$ cat src/rtl/afu_job_sequencer_if.sv
// Engine-side bus bundle for the AFU job sequencer: prefetch reader requests and
// responses, engine result lines, writer requests/acks and the completion record.
interface afu_job_sequencer_if #(
    parameter int ADDR_W = 32,
    parameter int LEN_W  = 20
) ();
    logic              rd_req_valid;
    logic [ADDR_W-1:0] rd_req_addr;
    logic              rd_req_ready;
    logic              rd_rsp_valid;
    logic              res_valid;
    logic              res_ready;
    logic              wr_req_valid;
    logic [ADDR_W-1:0] wr_req_addr;
    logic              wr_req_ready;
    logic              wr_ack;
    logic              stat_wr_valid;
    logic [LEN_W+1:0]  stat_wr_data;
    logic              stat_wr_ready;

    // Sequencer side
    modport master (
        output rd_req_valid, rd_req_addr,
        input  rd_req_ready, rd_rsp_valid,
        input  res_valid,
        output res_ready,
        output wr_req_valid, wr_req_addr,
        input  wr_req_ready, wr_ack,
        output stat_wr_valid, stat_wr_data,
        input  stat_wr_ready
    );

    // Reader / engine / writer / status side
    modport slave (
        input  rd_req_valid, rd_req_addr,
        output rd_req_ready, rd_rsp_valid,
        output res_valid,
        input  res_ready,
        input  wr_req_valid, wr_req_addr,
        output wr_req_ready, wr_ack,
        input  stat_wr_valid, stat_wr_data,
        output stat_wr_ready
    );
endinterface

$ cat src/rtl/afu_job_sequencer.sv
// AFU job sequencer: latches a job on csr_start, issues credit-limited line reads,
// forwards engine results to consecutive destination lines, counts write acks and
// posts one completion record before holding done.
//
//  state     | meaning
//  ----------+-----------------------------------------------------------
//  ST_IDLE   | no job since reset; waiting for csr_start
//  ST_RUN    | issuing reads and forwarding results as writes
//  ST_DRAIN  | aborted; waiting for outstanding reads and write acks
//  ST_STATUS | completion record presented until stat_wr_ready
//  ST_DONE   | record posted, done held; a new csr_start is accepted
module afu_job_sequencer #(
    parameter int ADDR_W   = 32,
    parameter int LEN_W    = 20,
    parameter int MAX_OUTS = 16
) (
    input  logic              clk,
    input  logic              reset,
    input  logic              csr_start,
    input  logic              csr_abort,
    input  logic [ADDR_W-1:0] csr_src_addr,
    input  logic [ADDR_W-1:0] csr_dst_addr,
    input  logic [LEN_W-1:0]  csr_num_lines,
    afu_job_sequencer_if.master bus,
    output logic              busy,
    output logic              done
);

    typedef enum logic [2:0] {
        ST_IDLE   = 3'd0,
        ST_RUN    = 3'd1,
        ST_DRAIN  = 3'd2,
        ST_STATUS = 3'd3,
        ST_DONE   = 3'd4
    } state_t;

    localparam logic [LEN_W-1:0] MAX_OUTS_L = LEN_W'(MAX_OUTS);

    state_t            state_q, state_d;
    logic [ADDR_W-1:0] src_q, src_d;
    logic [ADDR_W-1:0] dst_q, dst_d;
    logic [LEN_W-1:0]  n_q, n_d;
    logic [LEN_W-1:0]  rd_issued_q, rd_issued_d;
    logic [LEN_W-1:0]  wr_issued_q, wr_issued_d;
    logic [LEN_W-1:0]  wr_acked_q, wr_acked_d;
    logic [LEN_W-1:0]  outs_q, outs_d;
    logic              aborted_q, aborted_d;
    logic              done_q, done_d;

    logic rd_valid;
    logic wr_valid;
    logic rd_hs;
    logic wr_hs;
    logic rsp_take;
    logic in_flight;

    // Request valids come only from registered state and counters; res_valid gates the
    // write valid because a write needs a result line to carry.
    always_comb begin
        rd_valid  = (state_q == ST_RUN) && (rd_issued_q < n_q) && (outs_q < MAX_OUTS_L);
        wr_valid  = (state_q == ST_RUN) && bus.res_valid && (wr_issued_q < n_q);
        rd_hs     = rd_valid && bus.rd_req_ready;
        wr_hs     = wr_valid && bus.wr_req_ready;
        in_flight = (state_q == ST_RUN) || (state_q == ST_DRAIN);
        // A response with nothing outstanding is stale (e.g. from before a reset).
        rsp_take  = in_flight && bus.rd_rsp_valid && (outs_q != '0);
    end

    assign bus.rd_req_valid  = rd_valid;
    assign bus.rd_req_addr   = src_q + ADDR_W'(rd_issued_q);
    assign bus.wr_req_valid  = wr_valid;
    assign bus.wr_req_addr   = dst_q + ADDR_W'(wr_issued_q);
    assign bus.res_ready     = wr_hs;
    assign bus.stat_wr_valid = (state_q == ST_STATUS);
    assign bus.stat_wr_data  = (state_q == ST_STATUS) ? {aborted_q, 1'b1, wr_acked_q} : '0;
    assign busy              = in_flight || (state_q == ST_STATUS);
    assign done              = done_q;

    // Next-state, counter and job-register update.
    always_comb begin
        state_d     = state_q;
        src_d       = src_q;
        dst_d       = dst_q;
        n_d         = n_q;
        rd_issued_d = rd_issued_q;
        wr_issued_d = wr_issued_q;
        wr_acked_d  = wr_acked_q;
        outs_d      = outs_q;
        aborted_d   = aborted_q;
        done_d      = done_q;

        if (rd_hs) begin
            rd_issued_d = rd_issued_q + 1'b1;
        end
        if (wr_hs) begin
            wr_issued_d = wr_issued_q + 1'b1;
        end
        if (rd_hs && !rsp_take) begin
            outs_d = outs_q + 1'b1;
        end else if (!rd_hs && rsp_take) begin
            outs_d = outs_q - 1'b1;
        end
        // Acks beyond the writes actually issued are dropped.
        if (in_flight && bus.wr_ack && (wr_acked_q < wr_issued_q)) begin
            wr_acked_d = wr_acked_q + 1'b1;
        end

        unique case (state_q)
            ST_IDLE, ST_DONE: begin
                if (csr_start) begin
                    src_d       = csr_src_addr;
                    dst_d       = csr_dst_addr;
                    n_d         = csr_num_lines;
                    rd_issued_d = '0;
                    wr_issued_d = '0;
                    wr_acked_d  = '0;
                    outs_d      = '0;
                    aborted_d   = 1'b0;
                    done_d      = 1'b0;
                    state_d     = (csr_num_lines != '0) ? ST_RUN : ST_STATUS;
                end
            end
            ST_RUN: begin
                // Abort wins over completion in the same cycle; DRAIN then finishes
                // immediately since everything is already acked.
                if (csr_abort) begin
                    aborted_d = 1'b1;
                    state_d   = ST_DRAIN;
                end else if (wr_acked_d == n_q) begin
                    state_d = ST_STATUS;
                end
            end
            ST_DRAIN: begin
                if ((outs_q == '0) && (wr_acked_q == wr_issued_q)) begin
                    state_d = ST_STATUS;
                end
            end
            ST_STATUS: begin
                if (bus.stat_wr_ready) begin
                    done_d  = 1'b1;
                    state_d = ST_DONE;
                end
            end
            default: begin
                state_d = ST_IDLE;
            end
        endcase
    end

    // State and counter registers; reset abandons any job in flight.
    always_ff @(posedge clk or posedge reset) begin
        if (reset) begin
            state_q     <= ST_IDLE;
            src_q       <= '0;
            dst_q       <= '0;
            n_q         <= '0;
            rd_issued_q <= '0;
            wr_issued_q <= '0;
            wr_acked_q  <= '0;
            outs_q      <= '0;
            aborted_q   <= 1'b0;
            done_q      <= 1'b0;
        end else begin
            state_q     <= state_d;
            src_q       <= src_d;
            dst_q       <= dst_d;
            n_q         <= n_d;
            rd_issued_q <= rd_issued_d;
            wr_issued_q <= wr_issued_d;
            wr_acked_q  <= wr_acked_d;
            outs_q      <= outs_d;
            aborted_q   <= aborted_d;
            done_q      <= done_d;
        end
    end

endmodule
$ cat src/flat_wrapper.sv
// flat-port wrapper written by rule: the top's interface ports become plain ports
module afu_job_sequencer_flat 
#(
    parameter int ADDR_W   = 32,
    parameter int LEN_W    = 20,
    parameter int MAX_OUTS = 16
)
  (clk, reset, csr_start, csr_abort, csr_src_addr, csr_dst_addr, csr_num_lines, busy, done, bus_rd_req_valid, bus_rd_req_addr, bus_rd_req_ready, bus_rd_rsp_valid, bus_res_valid, bus_res_ready, bus_wr_req_valid, bus_wr_req_addr, bus_wr_req_ready, bus_wr_ack, bus_stat_wr_valid, bus_stat_wr_data, bus_stat_wr_ready);
  afu_job_sequencer_if #(.ADDR_W(ADDR_W), .LEN_W(LEN_W)) bus_i ();
  input  logic clk;
  input  logic reset;
  input  logic csr_start;
  input  logic csr_abort;
  input  logic [ADDR_W-1:0] csr_src_addr;
  input  logic [ADDR_W-1:0] csr_dst_addr;
  input  logic [LEN_W-1:0] csr_num_lines;
  output logic busy;
  output logic done;
  output wire logic [$bits(bus_i.rd_req_valid)-1:0] bus_rd_req_valid;
  output wire logic [$bits(bus_i.rd_req_addr)-1:0] bus_rd_req_addr;
  input wire logic [$bits(bus_i.rd_req_ready)-1:0] bus_rd_req_ready;
  input wire logic [$bits(bus_i.rd_rsp_valid)-1:0] bus_rd_rsp_valid;
  input wire logic [$bits(bus_i.res_valid)-1:0] bus_res_valid;
  output wire logic [$bits(bus_i.res_ready)-1:0] bus_res_ready;
  output wire logic [$bits(bus_i.wr_req_valid)-1:0] bus_wr_req_valid;
  output wire logic [$bits(bus_i.wr_req_addr)-1:0] bus_wr_req_addr;
  input wire logic [$bits(bus_i.wr_req_ready)-1:0] bus_wr_req_ready;
  input wire logic [$bits(bus_i.wr_ack)-1:0] bus_wr_ack;
  output wire logic [$bits(bus_i.stat_wr_valid)-1:0] bus_stat_wr_valid;
  output wire logic [$bits(bus_i.stat_wr_data)-1:0] bus_stat_wr_data;
  input wire logic [$bits(bus_i.stat_wr_ready)-1:0] bus_stat_wr_ready;
  assign bus_rd_req_valid = bus_i.rd_req_valid;
  assign bus_rd_req_addr = bus_i.rd_req_addr;
  assign bus_i.rd_req_ready = bus_rd_req_ready;
  assign bus_i.rd_rsp_valid = bus_rd_rsp_valid;
  assign bus_i.res_valid = bus_res_valid;
  assign bus_res_ready = bus_i.res_ready;
  assign bus_wr_req_valid = bus_i.wr_req_valid;
  assign bus_wr_req_addr = bus_i.wr_req_addr;
  assign bus_i.wr_req_ready = bus_wr_req_ready;
  assign bus_i.wr_ack = bus_wr_ack;
  assign bus_stat_wr_valid = bus_i.stat_wr_valid;
  assign bus_stat_wr_data = bus_i.stat_wr_data;
  assign bus_i.stat_wr_ready = bus_stat_wr_ready;
  afu_job_sequencer #(.ADDR_W(ADDR_W), .LEN_W(LEN_W), .MAX_OUTS(MAX_OUTS)) u_core (.clk(clk), .reset(reset), .csr_start(csr_start), .csr_abort(csr_abort), .csr_src_addr(csr_src_addr), .csr_dst_addr(csr_dst_addr), .csr_num_lines(csr_num_lines), .bus(bus_i), .busy(busy), .done(done));
endmodule
$ cat config.mk
export PLATFORM = ihp-sg13g2
export DESIGN_NAME = afu_job_sequencer_flat
export DESIGN_NICKNAME = d
export VERILOG_FILES = /design/src/rtl/afu_job_sequencer_if.sv /design/src/rtl/afu_job_sequencer.sv /design/src/flat_wrapper.sv
export SDC_FILE = /design/constraint.sdc
export NUM_CORES = 1
export LEC_CHECK = 0
export BUFFER_PORTS_ARGS = -buffer_cell sg13g2_buf_2
export CAP_MARGIN = 20
export CORE_MARGIN = 24
export CORE_UTILIZATION = 30
export CTS_CLUSTER_SIZE = 4
export DETAILED_ROUTE_END_ITERATION = 10
export PLACE_DENSITY_LB_ADDON = 0.15
export SETUP_SLACK_MARGIN = 0.1
export SYNTH_ARGS = -nofsm -noshare
export SYNTH_HDL_FRONTEND = slang
export SYNTH_SLANG_ARGS = --single-unit
$ cat constraint.sdc
create_clock -name clk -period 2.9 [get_ports clk]
set_input_delay 0 -clock clk [delete_from_list [all_inputs] [get_ports clk]]
set_output_delay 0 -clock clk [all_outputs]
set_load 0.05 [all_outputs]
==> out/metrics.csv, run 1 <==
metric,value,unit
outcome,"complete, but fails checks",
violated checks,max-fanout violations,
vias per cell,6.06,
Mapped Area,0.0218,mm^2
R2R Path End,u_core.state_q[1]$_DFFE_PP0P_,
"Clk Latency, worst-skew pair",0.39,ns
top cell type's share of synthesized area,38.1,%
Routed wire per std cell,30.6,um
YS warnings,1,
Synth Instances,1455,
Worst-Margin Slew,0.470,ns
syn avg cell area,15.0,um^2
Placed Area,0.0228,mm^2
FF-to-FF setup slack,0.48,ns
Max Fanout on Critical Path,6,
period utilization,88.9,%
footprint of the multi-input gates,0.0117,mm^2
routed wl Metal4,832,um
total power draw,11.2,mW
"Slew Viols, Final",0,
tap cells,0,
Num CTS Buffers,49,
crit path time final,2.58,ns
Leak,2960,nW
Yosys reg bits,169,
CTS max path bufs,3,
Die Area,0.101,mm^2
"Req. time, crit path",2.90,ns
CP Class,reg2out,
crit-path cells,buf_2 -> xnor2_1 -> nor3_2 -> buf_1 -> nand4_1 -> and3_2 -> nor2b_1 -> nand4_1 -> buf_2 -> a22oi_1 -> nor4_2 -> o21ai_1 -> buf_4 -> nor3_2 -> nand4_1 -> xnor2_1 -> buf_4,
Critical Path Source Type,flop,
clock skew,0.0129,ns
R2R Path Start,u_core.wr_issued_q[15]$_DFF_PP0_,
Initial Utilization,30.6,%
most frequent CP cell,nand4_1,
sequential area share after synthesis,38.1,%
io pins,186,
initial antenna violation count,0,
Max VDD drop,6890,uV
Worst path max stage delay,0.23,ns
first-pass GRT wire length,81000,um
root buffer cell,buf_8,
Metal3 WL,25100,um
reg2reg path depth,13,
Hold WC Path Type,in2async,
post-detail-place hpwl,43400,um
register area,0.00829,mm^2
Routed Antenna Nets,0,
biggest area consumer among synthesized cells,dfrbpq_1,
max cap viols,0,
Vias,10800,
CP arrival,2.58,ns
gpl congestion,0.525,
H-tree Lvls,5,
final setup margin,0.322,ns
clock transition at the registers of the reported paths,0.03,ns
Fillers,4616,
Metal2 WL,28500,um
vias in the first global route,11300,
total grt overflow,0,
Initial DRC Count,427,
Die Y,317,um
PwrDens,431,mW/mm^2
fin nets,1868,
Max Fclk,388,MHz
Post-route DRC,0,
Die X,317,um
1st-pass router iterations,4,
Buffers on Ports,185,
Antenna Cells,0,
largest net degree at the start of global routing,17,
max-fanout violation count,1,
RSZ-0062 raised after global routing,true,
syn_nets,1549,
routed wire length,54500,um
largest cells by area after synthesis,"dfrbpq_1 (38%), xnor2_1 (9.3%), mux2_1 (6.0%)",
setup TNS,0,ns
Hold Fails Final Rpt,0,
commonest register cell after synthesis,dfrbpq_1,
Setup WS pre-CTS,0.255,ns
row cnt,70,
Layout area overhead,19.8,%
final instance area,0.0261,mm^2
distinct cell type count after synthesis,38,
Total GRT Usage,6.91,%
critical-path cell with the highest stage delay,dfrbpq_1,
CTS tree,done,
clock sink total,169,
area of the core,0.0711,mm^2
Worst slew margin,81.2,%
Critical Path Sink Type,primary output,
WHS,0.0536,ns
share of cells above drive strength 1,15.2,%
Finish-stage setup viols,0,
[worst max path at each step]
stage	depth (start not counted)	startpoint	end	slack, ns
after floorplan	14	u_core.rd_issued_q[1]$_DFF_PP0_	bus_rd_req_addr[28]	0.73
after global placement	12	u_core.wr_issued_q[15]$_DFF_PP0_	u_core.state_q[1]$_DFFE_PP0P_	0.26
after detailed placement	11	u_core.wr_issued_q[17]$_DFF_PP0_	u_core.state_q[1]$_DFFE_PP0P_	0.25
after CTS	15	u_core.wr_issued_q[6]$_DFF_PP0_	bus_wr_req_addr[31]	0.09
after global routing	18	u_core.wr_issued_q[6]$_DFF_PP0_	bus_wr_req_addr[29]	0.05
final	17	u_core.wr_issued_q[6]$_DFF_PP0_	bus_wr_req_addr[31]	0.32
[critical path: cells and delay by family, from the launching register on]
kind	cells	cell delay (ns)
AOI/OAI and AO/OA	2	0.19
xor gates and xnor gates	2	0.21
buffers and inverters	5	0.60
DFF	1	0.23
and+or+nand+nor	8	0.99
[cell type report]
cell class	count	share of cell area, %
Timing Repair Buffer	398	15.8
Multi-Input combinational cell	1086	45.0
Sequential cell	169	31.8
Clock buffer	49	5.77
Clock inverter	9	0.188
Inverter	70	1.50
[per-stage QoR]
step,utilization (%),std cells
2_1_floorplan,-,1455
3_3_place_gp,32.0,1611
3_5_place_dp,32.0,1611
4_1_cts,36.3,1764
5_1_grt,36.6,1781
6_report,36.6,1781
[where the power goes]
part           switching [mW]  internal, mW
sequential              0.628          4.18
clock                   0.846          1.65
combinational            2.37          1.56
total                    3.84          7.39
[per-layer routing]
| metal | track usage, % | share of wire [%] | vias up |
|---|---|---|---|
| Metal1 | - | - | 5685 |
| Metal2 | 16.4 | 52 | 5002 |
| Metal3 | 11.7 | 46 | 108 |
| Metal4 | 0 | 1.5 | 2 |
| Metal5 | 0 | 0.079 | - |
[layout by cell type, fill, tap and decap left out, types with 54 or more instances in the layout]
cell type      synthesis  layout
buf_2                 20     189
dfrbpq_1             169     164
nor2_1               152     152
xnor2_1              139     139
nand2_1              123     123
buf_1                 76     112
o21ai_1               93      93
dlygate4sd3_1          0      90
inv_1                 68      76
mux2_1                72      72
xor2_1                54      54
nand3_1               54      54
a21oi_1               54      54
[logic make-up (layout without fill, tap and decap cells)]
| logic type | after synthesis | count (layout) | synth area share [%] |
|---|---|---|---|
| AO/OA/AOI/OAI | 227 | 227 | 10.9 |
| XOR/XNOR | 193 | 193 | 12.9 |
| buffers and inverters | 200 | 526 | 8.12 |
| flip-flops | 169 | 169 | 38.1 |
| multiplexers | 72 | 72 | 6.01 |
| AND/OR/NAND/NOR | 594 | 594 | 24.1 |
[what timing repair did]
action | CTS | global route
endpoints found under the setup margin | 7 | 26
pin swaps | 5 | 19
setup buffers | 5 | 17
resized for setup | 0 | 20
hold buffers | 90 | 0
endpoints found under the hold margin | 94 | 0
[state kept, by name (all words and copies together) (netlist names)]
name and count:
u_core.outs_q 20, u_core.n_q 20, u_core.aborted_q 1, u_core.state_q 3, u_core.rd_issued_q 20, u_core.src_q 32
u_core.wr_acked_q 20, u_core.wr_issued_q 20, u_core.dst_q 32, u_core.done 1
[Yosys cell counts, types with 27 or more instances]
library cell	n
a21o_1	28
nor2_1	152
nor3_1	34
a221oi_1	27
and2_1	41
nand2_1	123
nand4_1	27
nand2b_1	37
nor4_1	29
inv_1	68
dfrbpq_1	169
buf_1	76
nand3_1	54
mux2_1	72
o21ai_1	93
a21oi_1	54
xnor2_1	139
nor2b_1	30
xor2_1	54
(Power assumes the default switching activity.)
==> run 2: changes to the inputs <==
--- a/config.mk
+++ b/config.mk
@@ -5,12 +5,12 @@
 export SDC_FILE = /design/constraint.sdc
 export NUM_CORES = 1
 export LEC_CHECK = 0
-export BUFFER_PORTS_ARGS = -buffer_cell sg13g2_buf_2
 export CAP_MARGIN = 20
 export CORE_MARGIN = 24
 export CORE_UTILIZATION = 30
 export CTS_CLUSTER_SIZE = 4
 export DETAILED_ROUTE_END_ITERATION = 10
+export DONT_BUFFER_PORTS = 1
 export PLACE_DENSITY_LB_ADDON = 0.15
 export SETUP_SLACK_MARGIN = 0.1
 export SYNTH_ARGS = -nofsm -noshare
==> out/metrics.csv, run 2 (same netlist as run 1, synthesis figures left out) <==
metric,value,unit,change
"commonest non-fill, non-tap cell in the layout",dfrbpq_1,,
Int Pwr,7.15,mW,-3.3%
Post-route DRC,0,,unchanged
Routed Antenna Nets,0,,unchanged
PwrDens,441,mW/mm^2,+2.3%
Layout area overhead,13.7,%,
clock share of power,22.8,%,+0.6 points
max cap viols,0,,unchanged
final setup margin,0.245,ns,-0.0764 ns
"Slew Viols, Final",0,,unchanged
clock skew,0.00874,ns,-0.00415 ns
final instance area,0.0247,mm^2,-5.1%
Worst path max stage delay,0.37,ns,+0.14 ns
Antenna Cells,0,,unchanged
Vias,10400,,-4.1%
Flop pwr share,44.2,%,+1.4 points
io pins,186,,unchanged
Fillers,4683,,+1.5%
Critical Path Sink Type,primary output,,
Hold WC Path Type,in2reg,,
CP arrival,2.65,ns,+0.07 ns
total grt overflow,0,,unchanged
gpl congestion,0.529,,+0.90%
Initial Utilization,30.6,%,unchanged
Initial DRC Count,515,,+21%
fin nets,1717,,-8.1%
Routed wire per std cell,33.4,um,+9.2%
Buffers on Ports,0,,-100%
critical-path cell with the highest stage delay,xnor2_1,,
row cnt,70,,unchanged
clock transition at the registers of the reported paths,0.03,ns,about the same
violated checks,max-fanout violations,,
H-tree Lvls,5,,unchanged
post-detail-place hpwl,42800,um,-1.4%
1st-pass router iterations,5,,+1
tap cells,0,,unchanged
largest net degree at the start of global routing,17,,unchanged
fin util,34.8,%,-1.9 points
RSZ-0062 raised after global routing,true,,
setup TNS,0,ns,unchanged
Max VDD drop,11000,uV,+60%
Max Fclk,377,MHz,-2.9%
outcome,"complete, but fails checks",,
Critical Path Source Type,flop,,
crit-path cells,a22oi_1 -> or3_1 -> a221oi_1 -> buf_2 -> nand2b_1 -> a21o_2 -> and4_2 -> nor4_2 -> nor3_2 -> o21ai_1 -> buf_1 -> a21oi_2 -> buf_8 -> nand2_2 -> xnor2_1,,
Largest regs,"u_core.dst_q x32, u_core.src_q x32",,
"CP delay by family, top",simple AND/OR/NAND/NOR gates,,
vias in the first global route,10700,,-4.9%
Num CTS Buffers,49,,unchanged
crit path time final,2.65,ns,+0.0764 ns
Leak,3020,nW,+2.3%
crit path buf inv count,3,,-2
Placed Area,0.0213,mm^2,-6.7%
first-pass GRT wire length,79800,um,-1.5%
period utilization,91.5,%,+2.6 points
Hold Fails Final Rpt,0,,unchanged
Worst-Margin Slew,0.576,ns,+0.105 ns
Total GRT Usage,6.93,%,+0.013 points
initial antenna violation count,0,,unchanged
share of cells above drive strength 1,6.69,%,-8.5 points
clock sink total,169,,unchanged
Max Fanout on Critical Path,7,,+1
CTS max path bufs,3,,unchanged
Worst slew margin,77.0,%,-4.2 points
CP Class,reg2out,,
logic gate share of total power,33.0,%,-2.0 points
Die X,317,um,unchanged
Die Area,0.101,mm^2,unchanged
max-fanout violation count,1,,unchanged
CTS tree,done,,
Setup WS pre-CTS,0.270,ns,+0.0154 ns
"Clk Latency, worst-skew pair",0.39,ns,about the same
root buffer cell,buf_8,,
Die Y,317,um,unchanged
Sw Pwr,3.76,mW,-2.1%
switching share of power,34.5,%,+0.28 points
vias per cell,6.35,,+4.8%
routed wire length,54500,um,about the same
area of the core,0.0711,mm^2,unchanged
Finish-stage setup viols,0,,unchanged
most frequent cells in the layout,"dfrbpq_1 (161), nor2_1 (152), xnor2_1 (139)",,
"Req. time, crit path",2.90,ns,about the same
-- run 2: cell count changes in the layout (fill, tap and decap cells not counted), sizes merged --
cell / change
dlygate4sd3: +3
buf: -154
-- run 2: worst reg2reg max path: stages, from the launching register on --
cell and delay [ns]:
dfrbpq_1 0.29, xor2_1 0.11, nor3_1 0.15, nand3_1 0.18, nor4_1 0.34, o21ai_1 0.12
nand4_1 0.07, buf_2 0.11, buf_1 0.11, buf_1 0.18, nand2b_1 0.13, a21o_1 0.11
nand3_1 0.08, nor4_1 0.17, nand4_1 0.16, o21ai_1 0.10
-- run 2: final cells by class --
cell class                      instances  area (um^2)  share of cell area, %
Inverter                               70          390                   1.58
Multi-Input combinational cell       1086        11800                   47.5
Timing Repair Buffer                  247         2740                   11.1
Clock buffer                           49         1500                   6.08
Clock inverter                          9         49.0                  0.198
Sequential cell                       169         8290                   33.5
-- run 2: per-layer routing --
metal	routed length, um	GRT usage, %	vias up
Metal5	9	0	-
Metal4	899	0	3
Metal3	24800	11.6	152
Metal2	28700	16.6	4816
Metal1	-	-	5384
-- run 2: final timing paths --
kind / to / from / slack, ns / cells past startpoint
worst min register to register: u_core.outs_q[19]$_DFF_PP0_ / u_core.outs_q[19]$_DFF_PP0_ / 0.27 / 2
worst min-delay path: u_core.state_q[1]$_DFFE_PP0P_ / csr_num_lines[8] / 0.03 / 6
worst max-delay path: bus_rd_req_addr[26] / u_core.rd_issued_q[1]$_DFF_PP0_ / 0.25 / 15
min in group asynchronous: u_core.outs_q[9]$_DFF_PP0_ / reset / 0.33 / 3
worst max register to register: u_core.state_q[1]$_DFFE_PP0P_ / u_core.wr_acked_q[15]$_DFF_PP0_ / 0.39 / 15
max in group asynchronous: u_core.src_q[16]$_DFFE_PP0P_ / reset / 1.79 / 6
-- run 2: power groups by stage --
stage | Combinational [mW] | Clock, mW | Sequential (mW)
detailed placement | 3.49 | 0 | 4.86
finish | 3.60 | 2.49 | 4.82
CTS | 3.60 | 2.52 | 4.83
floorplan | 3.14 | 0 | 4.47
global placement | 3.48 | 0 | 4.84
global route | 3.93 | 2.63 | 4.93
-- run 2: stage by stage --
stage / cells / power (mW) / hold WS [ns]
6_report: 1630 / 10.9 / 0.0294
5_1_grt: 1630 / 11.5 / 0.0229
4_1_cts: 1605 / 10.9 / 0.000836
3_5_place_dp: 1445 / 8.34 / 0.104
3_3_place_gp: 1445 / 8.33 / 0.102
2_1_floorplan: 1455 / 7.61 / 0.0956
-- run 2: what timing repair did --
action	CTS	global route
setup buffers	9	25
resized for setup	2	38
gates cloned	0	0
pin swaps	7	33
endpoints found under the setup margin	15	31
hold buffers	93	0
endpoints found under the hold margin	114	0
==> run 3: changes to the inputs <==
--- a/config.mk
+++ b/config.mk
@@ -8,6 +8,7 @@
 export CAP_MARGIN = 20
 export CORE_MARGIN = 24
 export CORE_UTILIZATION = 30
+export CTS_BUF_LIST = sg13g2_buf_4
 export CTS_CLUSTER_SIZE = 4
 export DETAILED_ROUTE_END_ITERATION = 10
 export DONT_BUFFER_PORTS = 1
==> out/metrics.csv, run 3 (same netlist as run 1, synthesis figures left out) <==
metric,value,unit,change
CP Class,reg2out,,
RSZ-0062 raised after global routing,true,,
io pins,186,,unchanged
largest net degree at the start of global routing,17,,unchanged
Routed Antenna Nets,0,,unchanged
WHS,0.0173,ns,-0.0121 ns
crit-path cells,a22oi_1 -> or3_1 -> a221oi_1 -> buf_2 -> nand2b_1 -> a21o_2 -> and4_2 -> nor4_2 -> nor3_2 -> buf_1 -> buf_2 -> buf_2 -> buf_2 -> buf_2 -> buf_2 -> xnor2_1,,
Total GRT Usage,6.89,%,-0.035 points
switching share of power,36.8,%,+2.3 points
logic gate share of total power,37.4,%,+4.4 points
Vias,10400,,+0.0097%
Leak,3030,nW,+0.26%
total power draw,9.73,mW,-11%
Hold Fails Final Rpt,0,,unchanged
post-detail-place hpwl,42800,um,unchanged
Num CTS Buffers,49,,unchanged
register area,0.00830,mm^2,+0.13%
"Slew Viols, Final",0,,unchanged
Largest regs,"u_core.dst_q x32, u_core.src_q x32",,
Fillers,4747,,+1.4%
Die Y,317,um,unchanged
Layout area overhead,11.1,%,
routed wire length,54300,um,-0.36%
clock skew,0.0125,ns,+0.00374 ns
Critical Path Source Type,flop,,
critical-path cell with the highest stage delay,xnor2_1,,
gpl congestion,0.529,,unchanged
1st-pass router iterations,4,,-1
Critical Path Sink Type,primary output,,
clock transition at the registers of the reported paths,0.05,ns,+0.02 ns
row cnt,70,,unchanged
Antenna Cells,0,,unchanged
Post-route DRC,0,,unchanged
Hold WC Path Type,in2reg,,
most frequent CP cell,buf_2,,
"Clk Latency, worst-skew pair",0.42,ns,+0.03 ns
H-tree Lvls,5,,unchanged
Die Area,0.101,mm^2,unchanged
total grt overflow,0,,unchanged
CTS max path bufs,3,,unchanged
max cap viols,0,,unchanged
Worst path max stage delay,0.38,ns,about the same
footprint of the multi-input gates,0.0117,mm^2,about the same
share of cells above drive strength 1,7.29,%,+0.60 points
Worst slew margin,77.3,%,+0.23 points
CP arrival,2.67,ns,+0.02 ns
Buffers on Ports,0,,unchanged
area of the core,0.0711,mm^2,unchanged
Max Fclk,374,MHz,-0.69%
root buffer cell,buf_4,,
vias in the first global route,10700,,-0.22%
Routed wire per std cell,33.0,um,-1.4%
"Req. time, crit path",2.90,ns,about the same
Max VDD drop,7090,uV,-36%
max-fanout violation count,1,,unchanged
fin nets,1734,,+0.99%
clock share of power,13.1,%,-9.7 points
clock sink total,169,,unchanged
crit path time final,2.67,ns,+0.0185 ns
Max Fanout on Critical Path,5,,-2
tap cells,0,,unchanged
PwrDens,403,mW/mm^2,-8.7%
violated checks,max-fanout violations,,
Flop pwr share,49.5,%,+5.3 points
most frequent cells in the layout,"dfrbpq_1 (155), nor2_1 (152), xnor2_1 (139)",,
Finish-stage setup viols,0,,unchanged
Die X,317,um,unchanged
vias per cell,6.29,,-1.0%
"commonest non-fill, non-tap cell in the layout",dfrbpq_1,,
first-pass GRT wire length,79600,um,-0.31%
period utilization,92.2,%,+0.64 points
Sw Pwr,3.58,mW,-4.8%
Initial Utilization,30.6,%,unchanged
Worst-Margin Slew,0.570,ns,-0.00574 ns
CTS tree,done,,
initial antenna violation count,0,,unchanged
outcome,"complete, but fails checks",,
Initial DRC Count,451,,-12%
Int Pwr,6.14,mW,-14%
[run 3: cell count changes in the layout (fill, tap and decap cells not counted)]
cell / previous run / this run
buf_1: 128 / 137
buf_16: 16 / 0
buf_4: 2 / 52
buf_8: 36 / 7
dfrbpq_1: 161 / 155
dfrbpq_2: 8 / 14
dlygate4sd3_1: 93 / 96
nor2b_1: 30 / 29
nor2b_2: 0 / 1
nor4_1: 27 / 28
nor4_2: 6 / 5
[run 3: repair_timing]
| item | CTS | global route |
|---|---|---|
| setup endpoints to repair | 21 | 33 |
| pin swaps | 10 | 46 |
| resized for setup | 4 | 52 |
| setup buffers | 11 | 37 |
| hold buffers | 93 | 3 |
| hold endpoints to repair | 127 | 3 |
[run 3: area by class of cell]
cell class | count | area share, %
clock buffer | 49 | 2.94
inverter | 70 | 1.61
multi-input combinational | 1086 | 48.6
clock inverter | 9 | 0.203
sequential | 169 | 34.4
timing repair buffer | 264 | 12.3
[run 3: layer usage]
layer | vias up | track usage, % | wire, um | share of wire [%]
Metal1 | 5406 | - | - | -
Metal2 | 4834 | 16.4 | 28700 | 53
Metal3 | 116 | 11.6 | 24900 | 46
Metal4 | 0 | 0 | 743 | 1.4
Metal5 | - | 0 | 0 | 0
[run 3: through the flow]
| step | area, um^2 | TNS (ns) | setup slack, ns | cells | util, % |
|---|---|---|---|---|---|
| after CTS | 23600 | 0 | 0.0904 | 1607 | 33.2 |
| after detailed placement | 21300 | 0 | 0.270 | 1445 | 29.9 |
| after floorplan | 21800 | 0 | 0.734 | 1455 | - |
| final | 24200 | 0 | 0.227 | 1647 | 34.0 |
| after global placement | 21300 | 0 | 0.358 | 1445 | 29.9 |
| after global routing | 24200 | -0.00273 | -0.00273 | 1647 | 34.0 |
[run 3: path summary, 6_finish.rpt]
kind,to,startpoint,slack [ns],cells past startpoint
min in group asynchronous,u_core.outs_q[9]$_DFF_PP0_,reset,0.29,3
worst max register to register,u_core.state_q[1]$_DFFE_PP0P_,u_core.wr_acked_q[14]$_DFF_PP0_,0.38,15
worst min register to register,u_core.outs_q[19]$_DFF_PP0_,u_core.outs_q[19]$_DFF_PP0_,0.28,2
worst min-delay path,u_core.wr_issued_q[7]$_DFF_PP0_,bus_res_valid,0.02,6
max in group asynchronous,u_core.src_q[15]$_DFFE_PP0P_,reset,1.83,6
worst max-delay path,bus_rd_req_addr[18],u_core.rd_issued_q[1]$_DFF_PP0_,0.23,16
[run 3: power groups by stage]
stage	combinational, mW	sequential, mW	clock [mW]
final	3.64	4.81	1.28
after global routing	3.96	4.91	1.42
after CTS	3.60	4.81	1.31
after detailed placement	3.49	4.86	0
after global placement	3.48	4.84	0
after floorplan	3.14	4.47	0
[run 3: critical path, delay by kind of cell, from the launching register on]
kind            cells  cell delay [ns]
buf+inv             7             0.59
simple gates        5             0.69
compound gates      3             0.39
xor+xnor            1             0.38
flops               1             0.21
